**src/rtl/comparador_pkg.sv**
```systemverilog
// rtl/comparador_pkg.sv - op_sel codes, FSM state constants and relation select function for comparador_seq
package comparador_pkg;

    // op_sel encoding for the relation driven on RESULTADO
    localparam logic [2:0] OP_EQ = 3'd0;
    localparam logic [2:0] OP_NE = 3'd1;
    localparam logic [2:0] OP_GT = 3'd2;
    localparam logic [2:0] OP_GE = 3'd3;
    localparam logic [2:0] OP_LT = 3'd4;
    localparam logic [2:0] OP_LE = 3'd5;

    // FSM state encoding
    localparam logic [1:0] ST_IDLE = 2'd0;
    localparam logic [1:0] ST_BUSY = 2'd1;
    localparam logic [1:0] ST_DONE = 2'd2;

    // Maps the final relation flags and the latched op to RESULTADO; codes 6/7 give 0
    function automatic logic resultado_f(input logic eq, input logic gt, input logic lt,
                                         input logic [2:0] op);
        logic r;
        r = 1'b0;
        case (op)
            OP_EQ:   r = eq;
            OP_NE:   r = ~eq;
            OP_GT:   r = gt;
            OP_GE:   r = gt | eq;
            OP_LT:   r = lt;
            OP_LE:   r = lt | eq;
            default: r = 1'b0;
        endcase
        return r;
    endfunction

endpackage

```
**src/rtl/comparador_digito.sv**
```systemverilog
// rtl/comparador_digito.sv - combinational unsigned compare of one DIGIT-bit slice
module comparador_digito #(
    parameter int DIGIT = 4
) (
    input  logic [DIGIT-1:0] a,
    input  logic [DIGIT-1:0] b,
    output logic             dgt,
    output logic             dlt
);

    assign dgt = (a > b);
    assign dlt = (a < b);

endmodule

```
**src/rtl/comparador_seq.sv**
```systemverilog
// rtl/comparador_seq.sv - multi-cycle MSB-first magnitude comparator (optional COMPARADOR_SEQ_EARLY_EXIT_EN)
module comparador_seq
    import comparador_pkg::*;
#(
    parameter int WIDTH = 16,
    parameter int DIGIT = 4
) (
    input  logic             clk,
    input  logic             rst_n,
    input  logic             start_valid,
    output logic             start_ready,
    input  logic [WIDTH-1:0] A,
    input  logic [WIDTH-1:0] B,
    input  logic             signed_mode,
    input  logic [2:0]       op_sel,
    output logic             done_valid,
    input  logic             done_ready,
    output logic             eq,
    output logic             gt,
    output logic             lt,
    output logic             RESULTADO
);

    localparam int N     = WIDTH / DIGIT;
    localparam int IDX_W = (N > 1) ? $clog2(N) : 1;
    localparam logic [IDX_W-1:0] IDX_TOP = IDX_W'(N - 1);

    logic [1:0]       state;
    logic [WIDTH-1:0] a_q;
    logic [WIDTH-1:0] b_q;
    logic [2:0]       op_q;
    logic [IDX_W-1:0] idx;
    logic             gt_q;
    logic             lt_q;

    logic [DIGIT-1:0] a_dig;
    logic [DIGIT-1:0] b_dig;
    logic             dgt;
    logic             dlt;
    logic             decided;
    logic             gt_n;
    logic             lt_n;
    logic             last_dig;
    logic             finish;
    logic             in_done;
    logic             eq_c;

    // Flipping the sign bit maps two's-complement order onto unsigned order
    logic [WIDTH-1:0] a_in;
    logic [WIDTH-1:0] b_in;
    assign a_in = {A[WIDTH-1] ^ signed_mode, A[WIDTH-2:0]};
    assign b_in = {B[WIDTH-1] ^ signed_mode, B[WIDTH-2:0]};

    assign a_dig = a_q[32'(idx) * DIGIT +: DIGIT];
    assign b_dig = b_q[32'(idx) * DIGIT +: DIGIT];

    comparador_digito #(
        .DIGIT(DIGIT)
    ) u_digito (
        .a   (a_dig),
        .b   (b_dig),
        .dgt (dgt),
        .dlt (dlt)
    );

    // The first differing digit from the MSB decides; later digits cannot override it
    assign decided  = gt_q | lt_q;
    assign gt_n     = gt_q | (~decided & dgt);
    assign lt_n     = lt_q | (~decided & dlt);
    assign last_dig = (idx == '0);

`ifdef COMPARADOR_SEQ_EARLY_EXIT_EN
    assign finish = last_dig | (~decided & (dgt | dlt));
`else
    assign finish = last_dig;
`endif

    // Control FSM plus operand/decision registers
    always_ff @(posedge clk or negedge rst_n) begin
        if (!rst_n) begin
            state <= ST_IDLE;
            a_q   <= '0;
            b_q   <= '0;
            op_q  <= '0;
            idx   <= '0;
            gt_q  <= 1'b0;
            lt_q  <= 1'b0;
        end else begin
            case (state)
                ST_IDLE: begin
                    if (start_valid) begin
                        a_q   <= a_in;
                        b_q   <= b_in;
                        op_q  <= op_sel;
                        idx   <= IDX_TOP;
                        gt_q  <= 1'b0;
                        lt_q  <= 1'b0;
                        state <= ST_BUSY;
                    end
                end
                ST_BUSY: begin
                    gt_q <= gt_n;
                    lt_q <= lt_n;
                    if (!last_dig) begin
                        idx <= idx - 1'b1;
                    end
                    if (finish) begin
                        state <= ST_DONE;
                    end
                end
                ST_DONE: begin
                    if (done_ready) begin
                        gt_q  <= 1'b0;
                        lt_q  <= 1'b0;
                        op_q  <= '0;
                        state <= ST_IDLE;
                    end
                end
                default: state <= ST_IDLE;
            endcase
        end
    end

    // Results are only visible in DONE, and are exactly one-hot there
    assign in_done     = (state == ST_DONE);
    assign start_ready = (state == ST_IDLE);
    assign done_valid  = in_done;
    assign eq_c        = ~gt_q & ~lt_q;
    assign eq          = in_done & eq_c;
    assign gt          = in_done & gt_q;
    assign lt          = in_done & lt_q;
    assign RESULTADO   = in_done & resultado_f(eq_c, gt_q, lt_q, op_q);

endmodule

```
**config.mk**
```make
export PLATFORM = ihp-sg13g2
export DESIGN_NAME = comparador_seq
export DESIGN_NICKNAME = d
export VERILOG_FILES = /design/src/rtl/comparador_pkg.sv /design/src/rtl/comparador_digito.sv /design/src/rtl/comparador_seq.sv
export SDC_FILE = /design/constraint.sdc
export NUM_CORES = 1
export LEC_CHECK = 0
export ABC_AREA = 1
export BUFFER_PORTS_ARGS = -buffer_cell sg13g2_buf_2
export CELL_PAD_IN_SITES_DETAIL_PLACEMENT = 0
export CELL_PAD_IN_SITES_GLOBAL_PLACEMENT = 1
export CORE_MARGIN = 18
export CORE_UTILIZATION = 44
export DETAILED_ROUTE_END_ITERATION = 12
export GPL_ROUTABILITY_DRIVEN = 0
export PLACE_DENSITY_LB_ADDON = 0.25
export RECOVER_POWER = 25
export SLEW_MARGIN = 20
export SYNTH_ARGS = -nofsm -noshare
export SYNTH_HDL_FRONTEND = slang
export SYNTH_SLANG_ARGS = --single-unit
export TNS_END_PERCENT = 30
```
**constraint.sdc**
```tcl
create_clock -name clk -period 1.1 [get_ports clk]
set_input_delay 0.22 -clock clk [delete_from_list [all_inputs] [get_ports clk]]
set_output_delay 0.22 -clock clk [all_outputs]
set_load 0.005 [all_outputs]
```
**ihp-sg13g2_excerpts/config.mk**
```make
# From ihp-sg13g2/config.mk (excerpt)
# A value set with ?= is a default, which the design's own settings replace.
export DONT_USE_CELLS += \
sg13g2_lgcp_1 \
sg13g2_sighold \
sg13g2_slgcp_1 \
sg13g2_dfrbp_2
export IO_PLACER_V ?= Metal2
export IO_PLACER_H ?= Metal3
export MIN_ROUTING_LAYER    ?= Metal2
export MAX_ROUTING_LAYER    ?= Metal5
```
**ihp-sg13g2_excerpts/tech.lef**
```lef
# From ihp-sg13g2/lef/sg13g2_tech.lef (excerpt)
LAYER Metal2
  TYPE ROUTING ;
  DIRECTION VERTICAL ;
  PITCH 0.48 ;
  WIDTH 0.20 ;
END Metal2
LAYER Metal3
  TYPE ROUTING ;
  DIRECTION HORIZONTAL ;
  PITCH 0.42 ;
  WIDTH 0.20 ;
END Metal3
LAYER Metal4
  TYPE ROUTING ;
  DIRECTION VERTICAL ;
  PITCH 0.48 ;
  WIDTH 0.20 ;
END Metal4
LAYER Metal5
  TYPE ROUTING ;
  DIRECTION HORIZONTAL ;
  PITCH 0.42 ;
  WIDTH 0.20 ;
END Metal5
# From ihp-sg13g2/lef/sg13g2_stdcell.lef (excerpt)
SITE CoreSite
  CLASS CORE ;
  SIZE 0.48 BY 3.78 ;
END CoreSite
```
**ihp-sg13g2_excerpts/setRC.tcl**
```tcl
# From ihp-sg13g2/setRC.tcl (excerpt)
# Resistance in kohm and capacitance in pF, per um of wire. Final timing uses extracted values instead.
set_layer_rc -layer Metal2 -resistance 2.53519E-03 -capacitance 1.69121E-04
set_layer_rc -layer Metal3 -resistance 1.54329E-03 -capacitance 1.82832E-04
set_layer_rc -layer Metal4 -resistance 6.31424E-04 -capacitance 1.66454E-04
set_layer_rc -layer Metal5 -resistance 6.84051E-04 -capacitance 8.57431E-05
set_wire_rc -signal -resistance 2.07259E-03 -capacitance 1.73072E-04
set_wire_rc -clock -resistance 2.48603E-03 -capacitance 1.44812E-04
```
**ihp-sg13g2_excerpts/cells.lib**
```liberty
/* An excerpt, not the whole library; the values are those that the flow read. Cells: for some kinds
   of gate, the type with the most instances after synthesis of run 1. Some cells of the worst setup
   path after layout of run 1 are included. Some of that path's arcs have their delay table, with
   only the index points near the path's slews and loads. Where several tables fit an arc's edges,
   the slowest sets its delay; tables that set no delay on this path are left out. Other cells,
   attributes and tables are omitted. */
/* ihp-sg13g2/lib/sg13g2_stdcell_typ_1p20V_25C.lib */
library (sg13g2_stdcell_typ_1p20V_25C) {
  delay_model : table_lookup;
  capacitive_load_unit (1,pf);
  leakage_power_unit : "1pW";
  time_unit : "1ns";
  voltage_unit : "1V";
  nom_temperature : 25;
  nom_voltage : 1.2;
  operating_conditions (sg13g2_stdcell_typ_1p20V_25C) {
    process : 1;
    temperature : 25;
    voltage : 1.2;
  }
  lu_table_template (TIMING_DELAY_7x7ds1) {
    variable_1 : input_net_transition;
    variable_2 : total_output_net_capacitance;
  }
  cell (sg13g2_a221oi_1) {
    area : 14.5152;
    pin (Y) {
      direction : "output";
      function : "!((A1*A2)+(B1*B2)+C1)";
      timing () {
        related_pin : "B1";
        timing_sense : negative_unate;
        timing_type : combinational;
        when : "(A1 * !A2 * B2 * !C1)";
        cell_rise (TIMING_DELAY_7x7ds1) {
          index_1 ("0.0186, 0.0966");
          index_2 ("0.001, 0.0234, 0.039");
          values ( \
            "0.0954356, 0.296232, 0.433787", \
            "0.122105, 0.32595, 0.464102" \
          );
        }
      }
    }
    pin (A1) {
      direction : "input";
      capacitance : 0.00296655;
      rise_capacitance : 0.00294125;
      fall_capacitance : 0.00299185;
    }
    pin (A2) {
      direction : "input";
      capacitance : 0.00300247;
      rise_capacitance : 0.00305076;
      fall_capacitance : 0.00295419;
    }
    pin (B1) {
      direction : "input";
      capacitance : 0.00292453;
      rise_capacitance : 0.00291621;
      fall_capacitance : 0.00293285;
    }
    pin (B2) {
      direction : "input";
      capacitance : 0.00302059;
      rise_capacitance : 0.00308525;
      fall_capacitance : 0.00295594;
    }
    pin (C1) {
      direction : "input";
      capacitance : 0.0028559;
      rise_capacitance : 0.00293337;
      fall_capacitance : 0.00277843;
    }
  }
  cell (sg13g2_and2_1) {
    area : 9.072;
    pin (X) {
      direction : "output";
      function : "(A*B)";
      timing () {
        related_pin : "A";
        timing_sense : positive_unate;
        timing_type : combinational;
        cell_rise (TIMING_DELAY_7x7ds1) {
          index_1 ("0.0186, 0.0966, 0.174");
          index_2 ("0.001, 0.0234, 0.039");
          values ( \
            "0.0662975, 0.135082, 0.178785", \
            "0.0984872, 0.168245, 0.211872", \
            "0.119611, 0.190195, 0.234048" \
          );
        }
      }
    }
    pin (A) {
      direction : "input";
      capacitance : 0.00254256;
      rise_capacitance : 0.00254437;
      fall_capacitance : 0.00254074;
    }
    pin (B) {
      direction : "input";
      capacitance : 0.00253612;
      rise_capacitance : 0.0025895;
      fall_capacitance : 0.00248274;
    }
  }
  cell (sg13g2_buf_2) {
    area : 9.072;
    pin (X) {
      direction : "output";
      function : "A";
      timing () {
        related_pin : "A";
        timing_sense : positive_unate;
        timing_type : combinational;
        cell_rise (TIMING_DELAY_7x7ds1) {
          index_1 ("0.0186, 0.0966, 0.174");
          index_2 ("0.001, 0.0468, 0.078");
          values ( \
            "0.0560683, 0.126202, 0.169967", \
            "0.0935084, 0.164723, 0.20844", \
            "0.117733, 0.190429, 0.234213" \
          );
        }
      }
    }
    pin (A) {
      direction : "input";
      capacitance : 0.00261926;
      rise_capacitance : 0.002663;
      fall_capacitance : 0.00257552;
    }
  }
  cell (sg13g2_dfrbpq_1) {
    area : 48.9888;
    cell_leakage_power : 510.516;
    pin (Q) {
      direction : "output";
      function : "IQ";
    }
    pin (CLK) {
      direction : "input";
      capacitance : 0.00276968;
      rise_capacitance : 0.00296935;
      fall_capacitance : 0.00253673;
    }
    pin (D) {
      direction : "input";
      capacitance : 0.00141962;
      rise_capacitance : 0.00140953;
      fall_capacitance : 0.00142972;
    }
    pin (RESET_B) {
      direction : "input";
      capacitance : 0.00508666;
      rise_capacitance : 0.00509659;
      fall_capacitance : 0.00507838;
    }
    ff (IQ,IQN) {
      clear : "RESET_B'";
      clocked_on : "CLK";
      next_state : "D";
    }
  }
  cell (sg13g2_dfrbpq_2) {
    area : 50.8032;
    pin (Q) {
      direction : "output";
      function : "IQ";
      timing () {
        related_pin : "CLK";
        timing_sense : non_unate;
        timing_type : rising_edge;
        cell_fall (TIMING_DELAY_7x7ds1) {
          index_1 ("0.0186, 0.0966");
          index_2 ("0.001, 0.0468");
          values ( \
            "0.166796, 0.229169", \
            "0.204373, 0.266674" \
          );
        }
      }
    }
    pin (CLK) {
      direction : "input";
      capacitance : 0.00277906;
      rise_capacitance : 0.00297907;
      fall_capacitance : 0.00254571;
    }
    pin (D) {
      direction : "input";
      capacitance : 0.00142328;
      rise_capacitance : 0.00141333;
      fall_capacitance : 0.00143324;
    }
    pin (RESET_B) {
      direction : "input";
      capacitance : 0.00513072;
      rise_capacitance : 0.00514108;
      fall_capacitance : 0.00512209;
    }
    ff (IQ,IQN) {
      clear : "RESET_B'";
      clocked_on : "CLK";
      next_state : "D";
    }
  }
  cell (sg13g2_inv_1) {
    area : 5.4432;
    cell_leakage_power : 63.0032;
    pin (Y) {
      direction : "output";
      function : "!(A)";
    }
    pin (A) {
      direction : "input";
      capacitance : 0.00286745;
      rise_capacitance : 0.0029192;
      fall_capacitance : 0.00281571;
    }
  }
  cell (sg13g2_mux2_1) {
    area : 18.144;
    cell_leakage_power : 246.339;
    pin (X) {
      direction : "output";
      function : "(!S*A0)+(S*A1)";
    }
    pin (A0) {
      direction : "input";
      capacitance : 0.00278055;
      rise_capacitance : 0.00282301;
      fall_capacitance : 0.00273808;
    }
    pin (A1) {
      direction : "input";
      capacitance : 0.00288461;
      rise_capacitance : 0.0029269;
      fall_capacitance : 0.00284232;
    }
    pin (S) {
      direction : "input";
      capacitance : 0.00505031;
      rise_capacitance : 0.00509659;
      fall_capacitance : 0.00500403;
    }
  }
  cell (sg13g2_nand2_1) {
    area : 7.2576;
    cell_leakage_power : 81.2456;
    pin (Y) {
      direction : "output";
      function : "!(A*B)";
    }
    pin (A) {
      direction : "input";
      capacitance : 0.00288593;
      rise_capacitance : 0.00292764;
      fall_capacitance : 0.00284422;
    }
    pin (B) {
      direction : "input";
      capacitance : 0.00297812;
      rise_capacitance : 0.00309603;
      fall_capacitance : 0.0028602;
    }
  }
  cell (sg13g2_nor2_1) {
    area : 7.2576;
    cell_leakage_power : 82.9235;
    pin (Y) {
      direction : "output";
      function : "!(A+B)";
    }
    pin (A) {
      direction : "input";
      capacitance : 0.00304068;
      rise_capacitance : 0.00301218;
      fall_capacitance : 0.00306918;
    }
    pin (B) {
      direction : "input";
      capacitance : 0.00291906;
      rise_capacitance : 0.00299277;
      fall_capacitance : 0.00284534;
    }
  }
  cell (sg13g2_nor2_2) {
    area : 10.8864;
    pin (Y) {
      direction : "output";
      function : "!(A+B)";
      timing () {
        related_pin : "A";
        timing_sense : negative_unate;
        timing_type : combinational;
        cell_rise (TIMING_DELAY_7x7ds1) {
          index_1 ("0.0186, 0.0966, 0.174");
          index_2 ("0.001, 0.0234");
          values ( \
            "0.0393946, 0.106203", \
            "0.0627281, 0.136898", \
            "0.0745904, 0.16073" \
          );
        }
      }
    }
    pin (A) {
      direction : "input";
      capacitance : 0.00580332;
      rise_capacitance : 0.0057576;
      fall_capacitance : 0.00584904;
    }
    pin (B) {
      direction : "input";
      capacitance : 0.00560432;
      rise_capacitance : 0.00575112;
      fall_capacitance : 0.00545751;
    }
  }
  cell (sg13g2_xnor2_1) {
    area : 14.5152;
    pin (Y) {
      direction : "output";
      function : "!(A^B)";
      timing () {
        related_pin : "B";
        timing_sense : non_unate;
        timing_type : combinational;
        cell_fall (TIMING_DELAY_7x7ds1) {
          index_1 ("0.0186, 0.0966");
          index_2 ("0.001, 0.0234");
          values ( \
            "0.0417193, 0.137047", \
            "0.0675306, 0.173567" \
          );
        }
      }
    }
    pin (A) {
      direction : "input";
      capacitance : 0.00562179;
      rise_capacitance : 0.00565498;
      fall_capacitance : 0.0055886;
    }
    pin (B) {
      direction : "input";
      capacitance : 0.00508831;
      rise_capacitance : 0.00510961;
      fall_capacitance : 0.00506701;
    }
  }
}
```
# Word-level counts from Yosys, hierarchy flattened
# Index checks and enable logic that the tools add are counted.
# word_totals
reg_bits,41
inputBits,40
output_inout_bits,6
elab_cells,67
# op_classes
n_addsub,1
n_lt_le_gt_ge,2
n_eq_ne,11
n_shift,2
muxes,15
bitwise,18
reduce_logical,11
# op_table
op,n
$shiftx A16 B5 Y4,2
$reduce_and A3 Y1,4
$mux W2,5
$ne A2 B2 Y1 const B,4
$and A1 B1 Y1,7
$eq A3 B2 Y1 const B,2
$eq A3 B3 Y1 const B,2
$mux W3,2
$pmux W1 S3,2
$pmux W1 S6,1
$pmux W2 S3,1
$pmux W3 S2,1
$or A1 B1 Y1,5
$gt A4 B4 Y1,1
$logic_not A2 Y1,2
$lt A4 B4 Y1,1
$not A1 Y1,4
$pmux W2 S2,1
$reduce_bool A2 Y1,2
$eq A3 B1 Y1 const B,1
$logic_not A3 Y1,1
$reduce_bool A3 Y1,1
$eq A2 B1 Y1 const B,1
$eq A2 B2 Y1 const B,1
other kinds (4),6

# Depth between registers and ports, before layout
# Gate-level depths: netlist of run 1.
# logic_depth
word_depth,5
mapped_depth,13
ltp_nobuf,12

# Hierarchy
# Synthesis of run 1 repeated with hierarchy kept, for this count alone.
# hier_totals
cells_unflattened,208
hier_area_um2,3880.7
# modules_own_cells
mod,instances,cells_each,area_each_um2,seq_area_each_um2
comparador_seq,1,181,3608.5,2008.5
comparador_digito,1,27,272.2,0.0

# Least setup slack after synthesis of run 1
# OpenSTA, ideal clock, no wires.
# synth_path
path_kind,reg-to-reg
start,reg idx[0]
end,reg gt_q
setup_ns,0.120
t_arrival_ns,0.903
t_required_ns,0.980
path_slack_ns,0.076
stages_incl_launch_ff,12
n_path_buf,1
synth_period_minus_slack_ns,1.024
path_cell_list,dfrbpq_1 -> buf_8 -> nand2_1 -> nand3_1 -> nand2_1 -> nand2_1 -> nand2_2 -> nor2_2 -> nand2_2 -> nand2_2 -> nand2b_2 -> a21oi_2
# synth_between
elab_chain_cells,5
elab_cells_between_ends,6
classes_between,order compare (1); shift (2); mux (1); bitwise (2)
# synth_rtl
element,line,source
start: declaration,comparador_seq.sv:32,logic [IDX_W-1:0] idx;
start signal: assignment,comparador_seq.sv:105,idx <= idx - 1'b1;
$shiftx A16 B5 Y4 (on tied branches),"comparador_seq.sv:54, comparador_seq.sv:55",
$gt A4 B4 Y1 *,comparador_digito.sv:11,assign dgt = (a > b);
$and A1 B1 Y1 *,comparador_seq.sv:68,assign gt_n = gt_q | (~decided & dgt);
$or A1 B1 Y1 *,comparador_seq.sv:68,
$pmux W1 S3 *,comparador_seq.sv:89,case (state)
end signal: assignment,comparador_seq.sv:102,gt_q <= gt_n;
end: declaration,comparador_seq.sv:33,logic gt_q;
# Every way passes the cells marked *; elsewhere a longest branch is shown, timed or not.
# A chain may end at the register's enable or synchronous reset.

# Worst setup path after layout of run 1
# layout_path
start,reg lt_q
end,out RESULTADO
# layout_between
elab_chain_cells,5
elab_cells_between_ends,7
classes_between,mux (1); bitwise (6)
# layout_rtl
element,line,source
start: declaration,comparador_seq.sv:34,logic lt_q;
start signal: assignment,comparador_seq.sv:103,lt_q <= lt_n;
$not A1 Y1,comparador_seq.sv:128,assign eq_c = ~gt_q & ~lt_q;
$and A1 B1 Y1,comparador_seq.sv:128,
$or A1 B1 Y1 (tied with other cells),comparador_pkg.sv:28,OP_LE: r = lt | eq;
$pmux W1 S6 *,comparador_pkg.sv:22,case (op)
$and A1 B1 Y1 *,comparador_seq.sv:132,"assign RESULTADO = in_done & resultado_f(eq_c, gt_q, lt_q, op_q);"
end: declaration,comparador_seq.sv:21,output logic RESULTADO
# Marks and branches as above.

# The excerpt's cells in the synthesized netlist of run 1
# synth_cell_usage
cell_type,n,total_area_um2
nand2_1,58,420.9
dfrbpq_1,41,2008.5
mux2_1,30,544.3
nor2_1,16,116.1
inv_1,16,87.1
xnor2_1,3,43.5
and2_1,2,18.1
buf_2,2,18.1
a221oi_1,1,14.5
nor2_2,1,10.9
types not in the excerpt (17),64,711.2
all cells,234,3993.5

# Slew, load and delay along the final worst setup path of run 1
# With extracted wires. A load is pins plus wire; the timer also models wire resistance, so a delay can differ from the table's value at that load.
# layout_path_start
path_kind,reg-to-output
launch_clock_arrival_ns,0.2244
# layout_arcs
cell_type,arc,edge_in_out,wire_delay_in_ns,input_slew_ns,fanout,load_pF,arc_delay_ns,out_arrival_ns
dfrbpq_2,CLK -> Q,rise -> fall,0.0000,0.0425,3,0.0154,0.1978,0.4222
nor2_2,A -> Y,fall -> rise,0.0001,0.0365,3,0.0127,0.0804,0.5028
xnor2_1,B -> Y,rise -> fall,0.0001,0.0698,1,0.0044,0.0742,0.5771
a221oi_1,B1 -> Y,fall -> rise,0.0000,0.0504,1,0.0044,0.1370,0.7142
and2_1,A -> X,rise -> rise,0.0000,0.1227,1,0.0051,0.1183,0.8325
buf_2,A -> X,rise -> rise,0.0000,0.0366,1,0.0071,0.0740,0.9066
# layout_path_end
t_arrival_ns,0.9067
t_required_ns,0.8800
path_slack_ns,-0.0267

==> metrics.txt, run 1 <==
status=finished with violations; failing checks=negative setup slack; Yosys top cell area share=~50%; sequential area share after synthesis=about half; dpl ws=-0.0400 ns; r2r startpoint=idx[0]; drt initial violations=85; Crit path arrival time=0.91 ns; Hold Slack=0.156 ns; HPWL Detailed=approximately 5300 microns; Hold Path Stages=3; Post-DRT Antenna Nets=0; Unique masters post-synth=27; PnR worst setup slack=-0.0267 ns; vias per cell=approximately 5.2; clock power share=10.3%; CP max stage cell=dfrbpq_2; Worst VDD drop=between 0.01 and 0.015 V; fmax=around 0.89 GHz; Initial Utilization=a little under half; Power, Total=approximately 0.0064 W; family with the most delay on the worst path=flip-flops; Metal2 usage in global routing=roughly 15%; unrepaired setup endpoints after global routing=yes; TritonCTS clock tree=done; r2r worst-path depth=13; GR Util Metal3=between 9 and 10%; clk root buf=buf_4; Top Usage Layer GRT=Metal2; Synth-to-Final Area Change=17.4%; Metal4 Usage GRT=less than 1%; vias in the first global route=1837; Min-Delay Startpoint=op_sel[1]; H-tree depth=3; largest net degree at the start of global routing=9; Nets=348; Final min period=1.13 ns; first-pass GRT wire length=11100 microns; Max clock buf depth=2; WP buf/inv=1; 1st-pass router iterations=4; most numerous cell in the Yosys netlist=nand2_1; I/O Buffers=45; mapped cell area=3990 sq um; sw frac=roughly 28%; Yosys top cell by area=dfrbpq_1; RR Endpoint=gt_q; clk sinks=41; Psw=0.00183 W; post-route cell area=between 4000 and 5000 sq um; CP max stage delay=roughly 0.20 ns; DR WL/cell=21.2 microns; final slew viol count=0; Reg clk slew, reported paths=roughly 0.040 ns; Post-DP Area=between 4000 and 5000 sq um; critical path class=reg2out; antenna violations before repair=0; R2R Setup Slk=about 0.010 ns; crit path cell chain=nor2_2 > xnor2_1 > a221oi_1 > and2_1 > buf_2; core area=8580 sq um; GR Util All Layers=5.78%; Syn. warnings=1; Post-Route WL=about 6600 microns; synth cell count leaders=nand2_1 (58), dfrbpq_1 (41), mux2_1 (30); post-route clock skew=about 0.0036 ns; Relative slew margins=91.2%; vias=between 1500 and 2000; Leak Pwr=between 200 and 300 nW; max_cap viols=0; Area contributors post-synth=dfrbpq_1 (50%), mux2_1 (14%), nand2_1 (11%), nand2_2 (3.3%), nor2_1 (2.9%); Synth Flop Type=dfrbpq_1; pins over their fanout limit=0; WHS Endpoint=op_q[1]; pwr dens=around 1400 nW/um^2; Mapped Avg Cell Area=17.1 sq um; crit share post-route=102%; combinational share of power=roughly 38%; Syn Nets=~270; std cell rows=24; crit-path max FO=3; DR DRC count=0; CP Data Required Time=0.88 ns; top-level I/O count=46; share of layout cells above drive strength 1=about 30%; full die area=between 15000 and 20000 sq um; clock latency on the worst-skew pair=0.23 ns; Final Hold Viols=0; Setup Viol. Count Final=1; synthesis-stage register bit count=41; worst hold path type=in2reg; GR Overflow Total=0; CTS buffer count=9; Least-Margin Pin Slew=about 0.22 ns; Die Wd=approximately 130 microns; Int Power=between 0.004 and 0.005 W; n_taps=0; Die Span Y=131 microns; sequential share of power=approximately half; Worst Setup End Kind=primary output; Critical Path Start Type=flop; Gate Count Post-Synth=234; ant diodes=0
sequential cells by signal, summed over array words and instances (netlist names):
| signal | cells |
|---|---|
| a_q | 16 |
| op_q | 3 |
| b_q | 16 |
| state | 2 |
| idx | 2 |
| lt_q | 1 |
| gt_q | 1 |
area by class of cell:
type / instances / area (sq um)
Sequential cell: 41 / 2020
Timing Repair Buffer: 72 / 662
Clock inverter: 7 / 38.1
Multi-Input combinational cell: 166 / 1730
Fill cell: 500 / 3890
Clock buffer: 9 / 131
Inverter: 18 / 114
power by group through the flow:
stage	Sequential (W)	Combinational (W)	Clock, W
2_1_floorplan	0.00327	0.00196	0
4_1_cts	0.00335	0.00241	0.000688
3_3_place_gp	0.00335	0.00234	0
3_5_place_dp	0.00335	0.00237	0
6_report	0.00333	0.00245	0.000667
5_1_grt	0.00341	0.00275	0.000753
worst max path at each step:
| stage | endpoint | depth (start not counted) | start |
|---|---|---|---|
| 3_5_place_dp | gt_q | 12 | idx[0] |
| 4_1_cts | RESULTADO | 5 | lt_q |
| 5_1_grt | RESULTADO | 5 | lt_q |
| 2_1_floorplan | gt_q | 11 | idx[0] |
| 6_report | RESULTADO | 5 | lt_q |
| 3_3_place_gp | gt_q | 10 | idx[1] |
cell families (layout without fill, tap and decap cells):
kind of cell	after synthesis	in the layout	share of synthesized area, %
and+or+nand+nor	118	118	24.2
buffers and inverters	27	106	7.04
muxes	30	30	13.6
xor gates and xnor gates	3	3	1.09
DFF	41	41	50.3
AOI/OAI and AO/OA	15	15	3.72
routing by layer:
metal	vias to the layer above	wire length, microns
Metal5	-	0
Metal3	10	2890
Metal1	940	-
Metal4	0	58
Metal2	690	3690
tightest hold or removal path: stages:
cell and delay (ns):
buf_2 0.06, nand2_1 0.03, o21ai_1 0.04
cell usage in the layout (no fill, tap or decap), drive strengths merged:
cell / instances
nor2b: 10
nor3: 2
dfrbpq: 41
nor2: 17
nand2: 70
inv: 25
a21oi: 6
and2: 2
a221oi: 1
o21ai: 7
buf: 81
nand3: 12
xnor2: 3
nand4: 1
or2: 1
mux2: 30
a22oi: 1
nand2b: 3
timing repair:
| item | 4_1_cts | 5_1_grt |
|---|---|---|
| pin swaps | 4 | 1 |
| hold buffers | 0 | 0 |
| endpoints found under the setup margin | 6 | 3 |
| setup buffers | 1 | 1 |
| gates resized for setup | 9 | 8 |
per-stage QoR:
step / utilization, % / TNS (ns) / std cells
6_report: 54.7 / -0.0267 / 313
3_3_place_gp: 52.2 / -0.0163 / 295
5_1_grt: 54.7 / -0.265 / 313
3_5_place_dp: 52.2 / -0.0400 / 295
4_1_cts: 54.5 / -0.0438 / 312
2_1_floorplan: - / 0 / 234
Power figures use the tool's default switching activity.
==> inputs of run 2 (changes only) <==
--- a/config.mk
+++ b/config.mk
@@ -10,7 +10,7 @@
 export CELL_PAD_IN_SITES_DETAIL_PLACEMENT = 0
 export CELL_PAD_IN_SITES_GLOBAL_PLACEMENT = 1
 export CORE_MARGIN = 18
-export CORE_UTILIZATION = 44
+export CORE_UTILIZATION = 30
 export DETAILED_ROUTE_END_ITERATION = 12
 export GPL_ROUTABILITY_DRIVEN = 0
 export PLACE_DENSITY_LB_ADDON = 0.25
==> constraint.sdc (replaced) <==
create_clock -name clk -period 1.11 [get_ports clk]
set_input_delay 0.222 -clock clk [delete_from_list [all_inputs] [get_ports clk]]
set_output_delay 0.222 -clock clk [all_outputs]
set_load 0.005 [all_outputs]
==> metrics.txt, run 2 (synthesis gave the netlist of run 1 again) <==
Worst VDD drop=0.0142 V (+24%); Die Wd=151 microns (+15%); PnR worst setup slack=-0.0387 ns (-0.0120 ns); Min-Delay Startpoint=op_sel[1]; full die area=22900 sq um (+33%); Post-DRT Antenna Nets=0 (unchanged); worst hold path type=in2reg; 1st-pass router iterations=4 (unchanged); Metal4 Routed Length=55 microns (-5.2%); Leak Pwr=530 nW (+98%); DR WL/cell=22.6 microns (+6.6%); pins over their fanout limit=0 (unchanged); Die Span Y=151 microns (+15%); status=finished with violations; Metal3 wire length=3420 microns (+18%); DR DRC count=0 (unchanged); I/O Buffers=45 (unchanged); Reg clk slew, reported paths=0.05 ns (about the same); Critical Path Start Type=flop; r2r worst-path depth=12 (-1); CP max stage delay=0.20 ns (about the same); Max clock buf depth=2 (unchanged); Least-Margin Pin Slew=0.224 ns (+0.00343 ns); drt initial violations=41 (-52%); failing checks=negative setup slack; CP max stage cell=dfrbpq_2; clk root buf=buf_4; crit share post-route=103%; critical path class=reg2out; WP buf/inv=1 (unchanged); Hold Slack=0.156 ns (-0.000244 ns); most common cell after layout, fill and taps aside=buf_2; Worst Setup End Kind=primary output; core area=13000 sq um (+52%); std cell rows=30 (+25%); placed insts=298 (+1.0%); Synth-to-Final Area Change=22.4%; antenna violations before repair=0 (unchanged); largest net degree at the start of global routing=9 (unchanged); post-route cell area=4890 sq um (+4.3%); family with the most delay on the worst path=flip-flops; clock latency on the worst-skew pair=0.23 ns (about the same); fmax=roughly 0.87 GHz; Initial Utilization=30.7% (-16 points); crit-path max FO=3 (unchanged); n_taps=0 (unchanged); TritonCTS clock tree=done; R2R Setup Slk=0 ns (about the same); pwr dens=1370 nW/um^2 (about the same); Post-Route WL=7310 microns (+10%); vias=1671 (+1.9%); clk sinks=41 (unchanged); ant diodes=0 (unchanged); crit path cell chain=nor2_2 > xnor2_1 > a221oi_1 > and2_1 > buf_2; final slew viol count=0 (unchanged); post-route clock skew=0.00432 ns (+0.000740 ns); HPWL Detailed=5640 microns (+6.0%); GR Overflow Total=0 (unchanged); wire length on Metal2=3840 microns (+3.9%); r2r startpoint=idx[0]; share of layout cells above drive strength 1=33.7% (+4.0 points); vias per cell=5.17 (-1.3%); vias in the first global route=1849 (+0.65%); CTS buffer count=9 (unchanged); Final min period=approximately 1.1 ns; max_cap viols=0 (unchanged); Final Hold Viols=0 (unchanged); WHS Endpoint=op_q[1]; first-pass GRT wire length=11400 microns (+3.0%); Nets=358 (+2.9%); Layout Cells excl Fill=323 (+3.2%); Top Registers=a_q (16), b_q (16), op_q (3); Crit path arrival time=0.93 ns (+0.02 ns); Post-DP Area=4500 sq um (+0.61%); GR Util All Layers=4.47% (-1.3 points); Relative slew margins=91.1% (-0.14 points); top-level I/O count=46 (unchanged); unrepaired setup endpoints after global routing=yes; commonest non-fill, non-tap cells in the layout=buf_2 (49), nand2_1 (47), dfrbpq_1 (36); RR Endpoint=gt_q; Hold Path Stages=3 (unchanged); CP Data Required Time=0.89 ns (about the same); Setup Viol. Count Final=1 (unchanged); H-tree depth=3 (unchanged)
[run 2: changes by cell type in the layout (fill, tap and decap cells not counted), sizes merged]
cell / delta
buf: +10
[run 2: worst min-delay path, cell delays in order]
cell     delay, ns
buf_2         0.06
nand2_1       0.04
o21ai_1       0.04
[run 2: worst max-delay path by stage]
| stage | from | to | slack [ns] | cells past startpoint |
|---|---|---|---|---|
| 2_1_floorplan | idx[0] | gt_q | 0.09 | 11 |
| 3_3_place_gp | idx[0] | gt_q | -0.03 | 11 |
| 3_5_place_dp | idx[0] | gt_q | -0.04 | 10 |
| 4_1_cts | state[1] | RESULTADO | -0.05 | 6 |
| 5_1_grt | gt_q | RESULTADO | -0.13 | 5 |
| 6_report | gt_q | RESULTADO | -0.04 | 5 |
[run 2: where the power goes]
group | internal [W] | switching [W]
logic | 0.00143 | 0.00128
registers | 0.00301 | 0.000320
clock network | 0.000317 | 0.000353
[run 2: metrics by stage]
stage | util [%] | setup TNS, ns | power, W | worst slack (ns)
after CTS | 36.0 | -0.0521 | 0.00639 | -0.0521
final | 37.6 | -0.0387 | 0.00672 | -0.0387
after global placement | 34.6 | -0.0438 | 0.00568 | -0.0268
after detailed placement | 34.6 | -0.0779 | 0.00568 | -0.0441
after global routing | 37.6 | -0.252 | 0.00720 | -0.125
after floorplan | - | 0 | 0.00518 | 0.0861
[run 2: cell type report]
| cell class | instances | area, sq um |
|---|---|---|
| sequential | 41 | 2020 |
| fill | 861 | 8120 |
| timing repair buffer | 82 | 806 |
| clock inverter | 7 | 38.1 |
| clock buffer | 9 | 131 |
| inverter | 18 | 120 |
| multi-input combinational | 166 | 1780 |
[run 2: timing repair]
item                                    in CTS  in global routing
hold buffers                                 0                  0
endpoints found under the setup margin       6                 10
pin swaps                                    0                 10
resized for setup                            5                 33
gates cloned                                 0                  0
setup buffers                                0                  9
[run 2: layer usage]
layer / GRT usage, % / part of all wire (%) / vias to the layer above
Metal3: 7.54 / 47 / 13
Metal5: 0 / 0 / -
Metal2: 10.7 / 52 / 703
Metal1: - / - / 955
Metal4: 0 / 0.75 / 0
==> inputs of run 3 (changes only) <==
--- a/config.mk
+++ b/config.mk
@@ -7,8 +7,6 @@
 export LEC_CHECK = 0
 export ABC_AREA = 1
 export BUFFER_PORTS_ARGS = -buffer_cell sg13g2_buf_2
-export CELL_PAD_IN_SITES_DETAIL_PLACEMENT = 0
-export CELL_PAD_IN_SITES_GLOBAL_PLACEMENT = 1
 export CORE_MARGIN = 18
 export CORE_UTILIZATION = 30
 export DETAILED_ROUTE_END_ITERATION = 12
==> metrics.txt, run 3 (synthesis gave the netlist of run 1 again) <==
Psw=0.00184 W (-5.9%); failing checks=negative setup slack; Top Registers=a_q (16), b_q (16), op_q (3); max_cap viols=0 (unchanged); n_taps=0 (unchanged); HPWL Detailed=5800 microns (+2.8%); crit-path max FO=3 (unchanged); Critical Path Start Type=flop; Setup Viol. Count Final=1 (unchanged); first-pass GRT wire length=11600 microns (+2.0%); TritonCTS clock tree=done; final slew viol count=0 (unchanged); unrepaired setup endpoints after global routing=yes; largest net degree at the start of global routing=9 (unchanged); antenna violations before repair=0 (unchanged); Post-DRT Antenna Nets=0 (unchanged); worst hold path type=in2reg; share of layout cells above drive strength 1=29.8% (-4.0 points); crit share post-route=101% (-2.6 points); Die Wd=151 microns (unchanged); top-level I/O count=46 (unchanged); sequential share of power=51.5% (+1.9 points); placed insts=291 (-2.3%); R2R Setup Slk=0.02 ns (+0.02 ns); combinational share of power=38.0% (-2.4 points); GR Util All Layers=4.55% (+0.077 points); Nets=344 (-3.9%); CTS buffer count=9 (unchanged); CP Data Required Time=0.89 ns (about the same); pins over their fanout limit=0 (unchanged); Post-Route WL=7260 microns (-0.72%); post-route cell area=4690 sq um (-4.0%); r2r worst-path depth=13 (+1); PnR worst setup slack=-0.0102 ns (+0.0285 ns); Initial Utilization=30.7% (unchanged); commonest non-fill, non-tap cells in the layout=nand2_1 (58), buf_2 (50), dfrbpq_1 (36); sw frac=28.7% (-0.46 points); ant diodes=0 (unchanged); r2r startpoint=idx[0]; full die area=22900 sq um (unchanged); core area=13000 sq um (unchanged); Int Power=0.00459 W (-3.7%); vias per cell=5.36 (+3.5%); RR Endpoint=gt_q; Leak Pwr=538 nW (+1.5%); Finished Core Util=36.1% (-1.5 points); DR DRC count=0 (unchanged); Die Span Y=151 microns (unchanged); Post-DP Area=4490 sq um (-0.28%); fmax=0.893 GHz (+2.5%); I/O Buffers=45 (unchanged); setup TNS=-0.0102 ns (+0.0285 ns); crit path from=lt_q; Relative slew margins=90.5% (-0.59 points); Synth-to-Final Area Change=17.5%; clock power share=10.5% (+0.5 points); vias=1655 (-0.96%); 1st-pass router iterations=4 (unchanged); Reg clk slew, reported paths=0.05 ns (about the same); Final Hold Viols=0 (unchanged); Worst VDD drop=0.0207 V (+46%); H-tree depth=3 (unchanged); critical path class=reg2out; clk root buf=buf_4; std cell rows=30 (unchanged); most common cell after layout, fill and taps aside=nand2_1; vias in the first global route=1866 (+0.92%); Least-Margin Pin Slew=0.239 ns (+0.0147 ns); DR WL/cell=23.5 microns (+3.8%); post-route clock skew=0.00339 ns (-0.000930 ns); status=finished with violations; Worst Setup EP=RESULTADO; drt initial violations=64 (+56%); clk sinks=41 (unchanged); GR Overflow Total=0 (unchanged); pwr dens=1370 nW/um^2 (-0.31%); clock latency on the worst-skew pair=0.23 ns (about the same); Power, Total=0.00643 W (-4.3%); Final min period=1.12 ns (-0.0285 ns); Crit path arrival time=0.90 ns (-0.03 ns); Layout Cells excl Fill=309 (-4.3%); Worst Setup End Kind=primary output; Max clock buf depth=2 (unchanged); Hold Buf Count CTS=0 (unchanged)
==> run 3: cell types whose count changed in the layout (fill, tap and decap cells not counted), sizes merged <==
cell and delta:
buf -14
==> run 3: how the worst min path moves through the flow <==
stage	from	end	slack, ns	cells after the start
after global placement	a_q[15]	a_q[15]	0.29	2
after CTS	op_sel[1]	op_q[1]	0.14	3
final	op_sel[1]	op_q[1]	0.16	3
after global routing	op_sel[1]	op_q[1]	0.13	3
after detailed placement	a_q[15]	a_q[15]	0.29	2
after floorplan	a_q[15]	a_q[15]	0.27	2
==> run 3: layout make-up <==
cell class              count  area [sq um]
fillers                   873          8320
flip-flops and latches     41          2020
multi-input cells         166          1720
repair buffers             68           673
clock buffers               9           131
inverters                  18           114
clock inverters             7          38.1
==> run 3: power groups by stage <==
| stage | Sequential [W] | Clock (W) | Combinational (W) |
|---|---|---|---|
| floorplan | 0.00324 | 0 | 0.00194 |
| global placement | 0.00334 | 0 | 0.00236 |
| detailed placement | 0.00334 | 0 | 0.00238 |
| CTS | 0.00332 | 0.000698 | 0.00243 |
| global route | 0.00339 | 0.000763 | 0.00275 |
| finish | 0.00331 | 0.000677 | 0.00244 |
==> run 3: per-stage QoR <==
stage	hold WS (ns)	worst slack (ns)
5_1_grt	0.131	-0.0894
6_report	0.156	-0.0102
4_1_cts	0.144	-0.0212
2_1_floorplan	0.268	0.0861
3_3_place_gp	0.292	0.0277
3_5_place_dp	0.291	-0.00398
==> run 3: what timing repair did <==
| item | in CTS | in global routing |
|---|---|---|
| endpoints found under the setup margin | 6 | 3 |
| gates resized for setup | 6 | 6 |
| setup buffers | 1 | 1 |
| pin swaps | 1 | 2 |
==> run 3: critical path, cell delays in order, from the launching register on <==
cell and delay [ns]:
dfrbpq_2 0.20, nor2_2 0.08, xnor2_1 0.07, a221oi_1 0.13, and2_1 0.12, buf_2 0.07
==> run 3: routing by layer <==
layer / GRT usage (%) / vias up / wire length, microns
Metal1: - / 927 / -
Metal2: 10.9 / 718 / 3830
Metal3: 7.64 / 10 / 3400
Metal4: 0 / 0 / 28
Metal5: 0 / - / 0
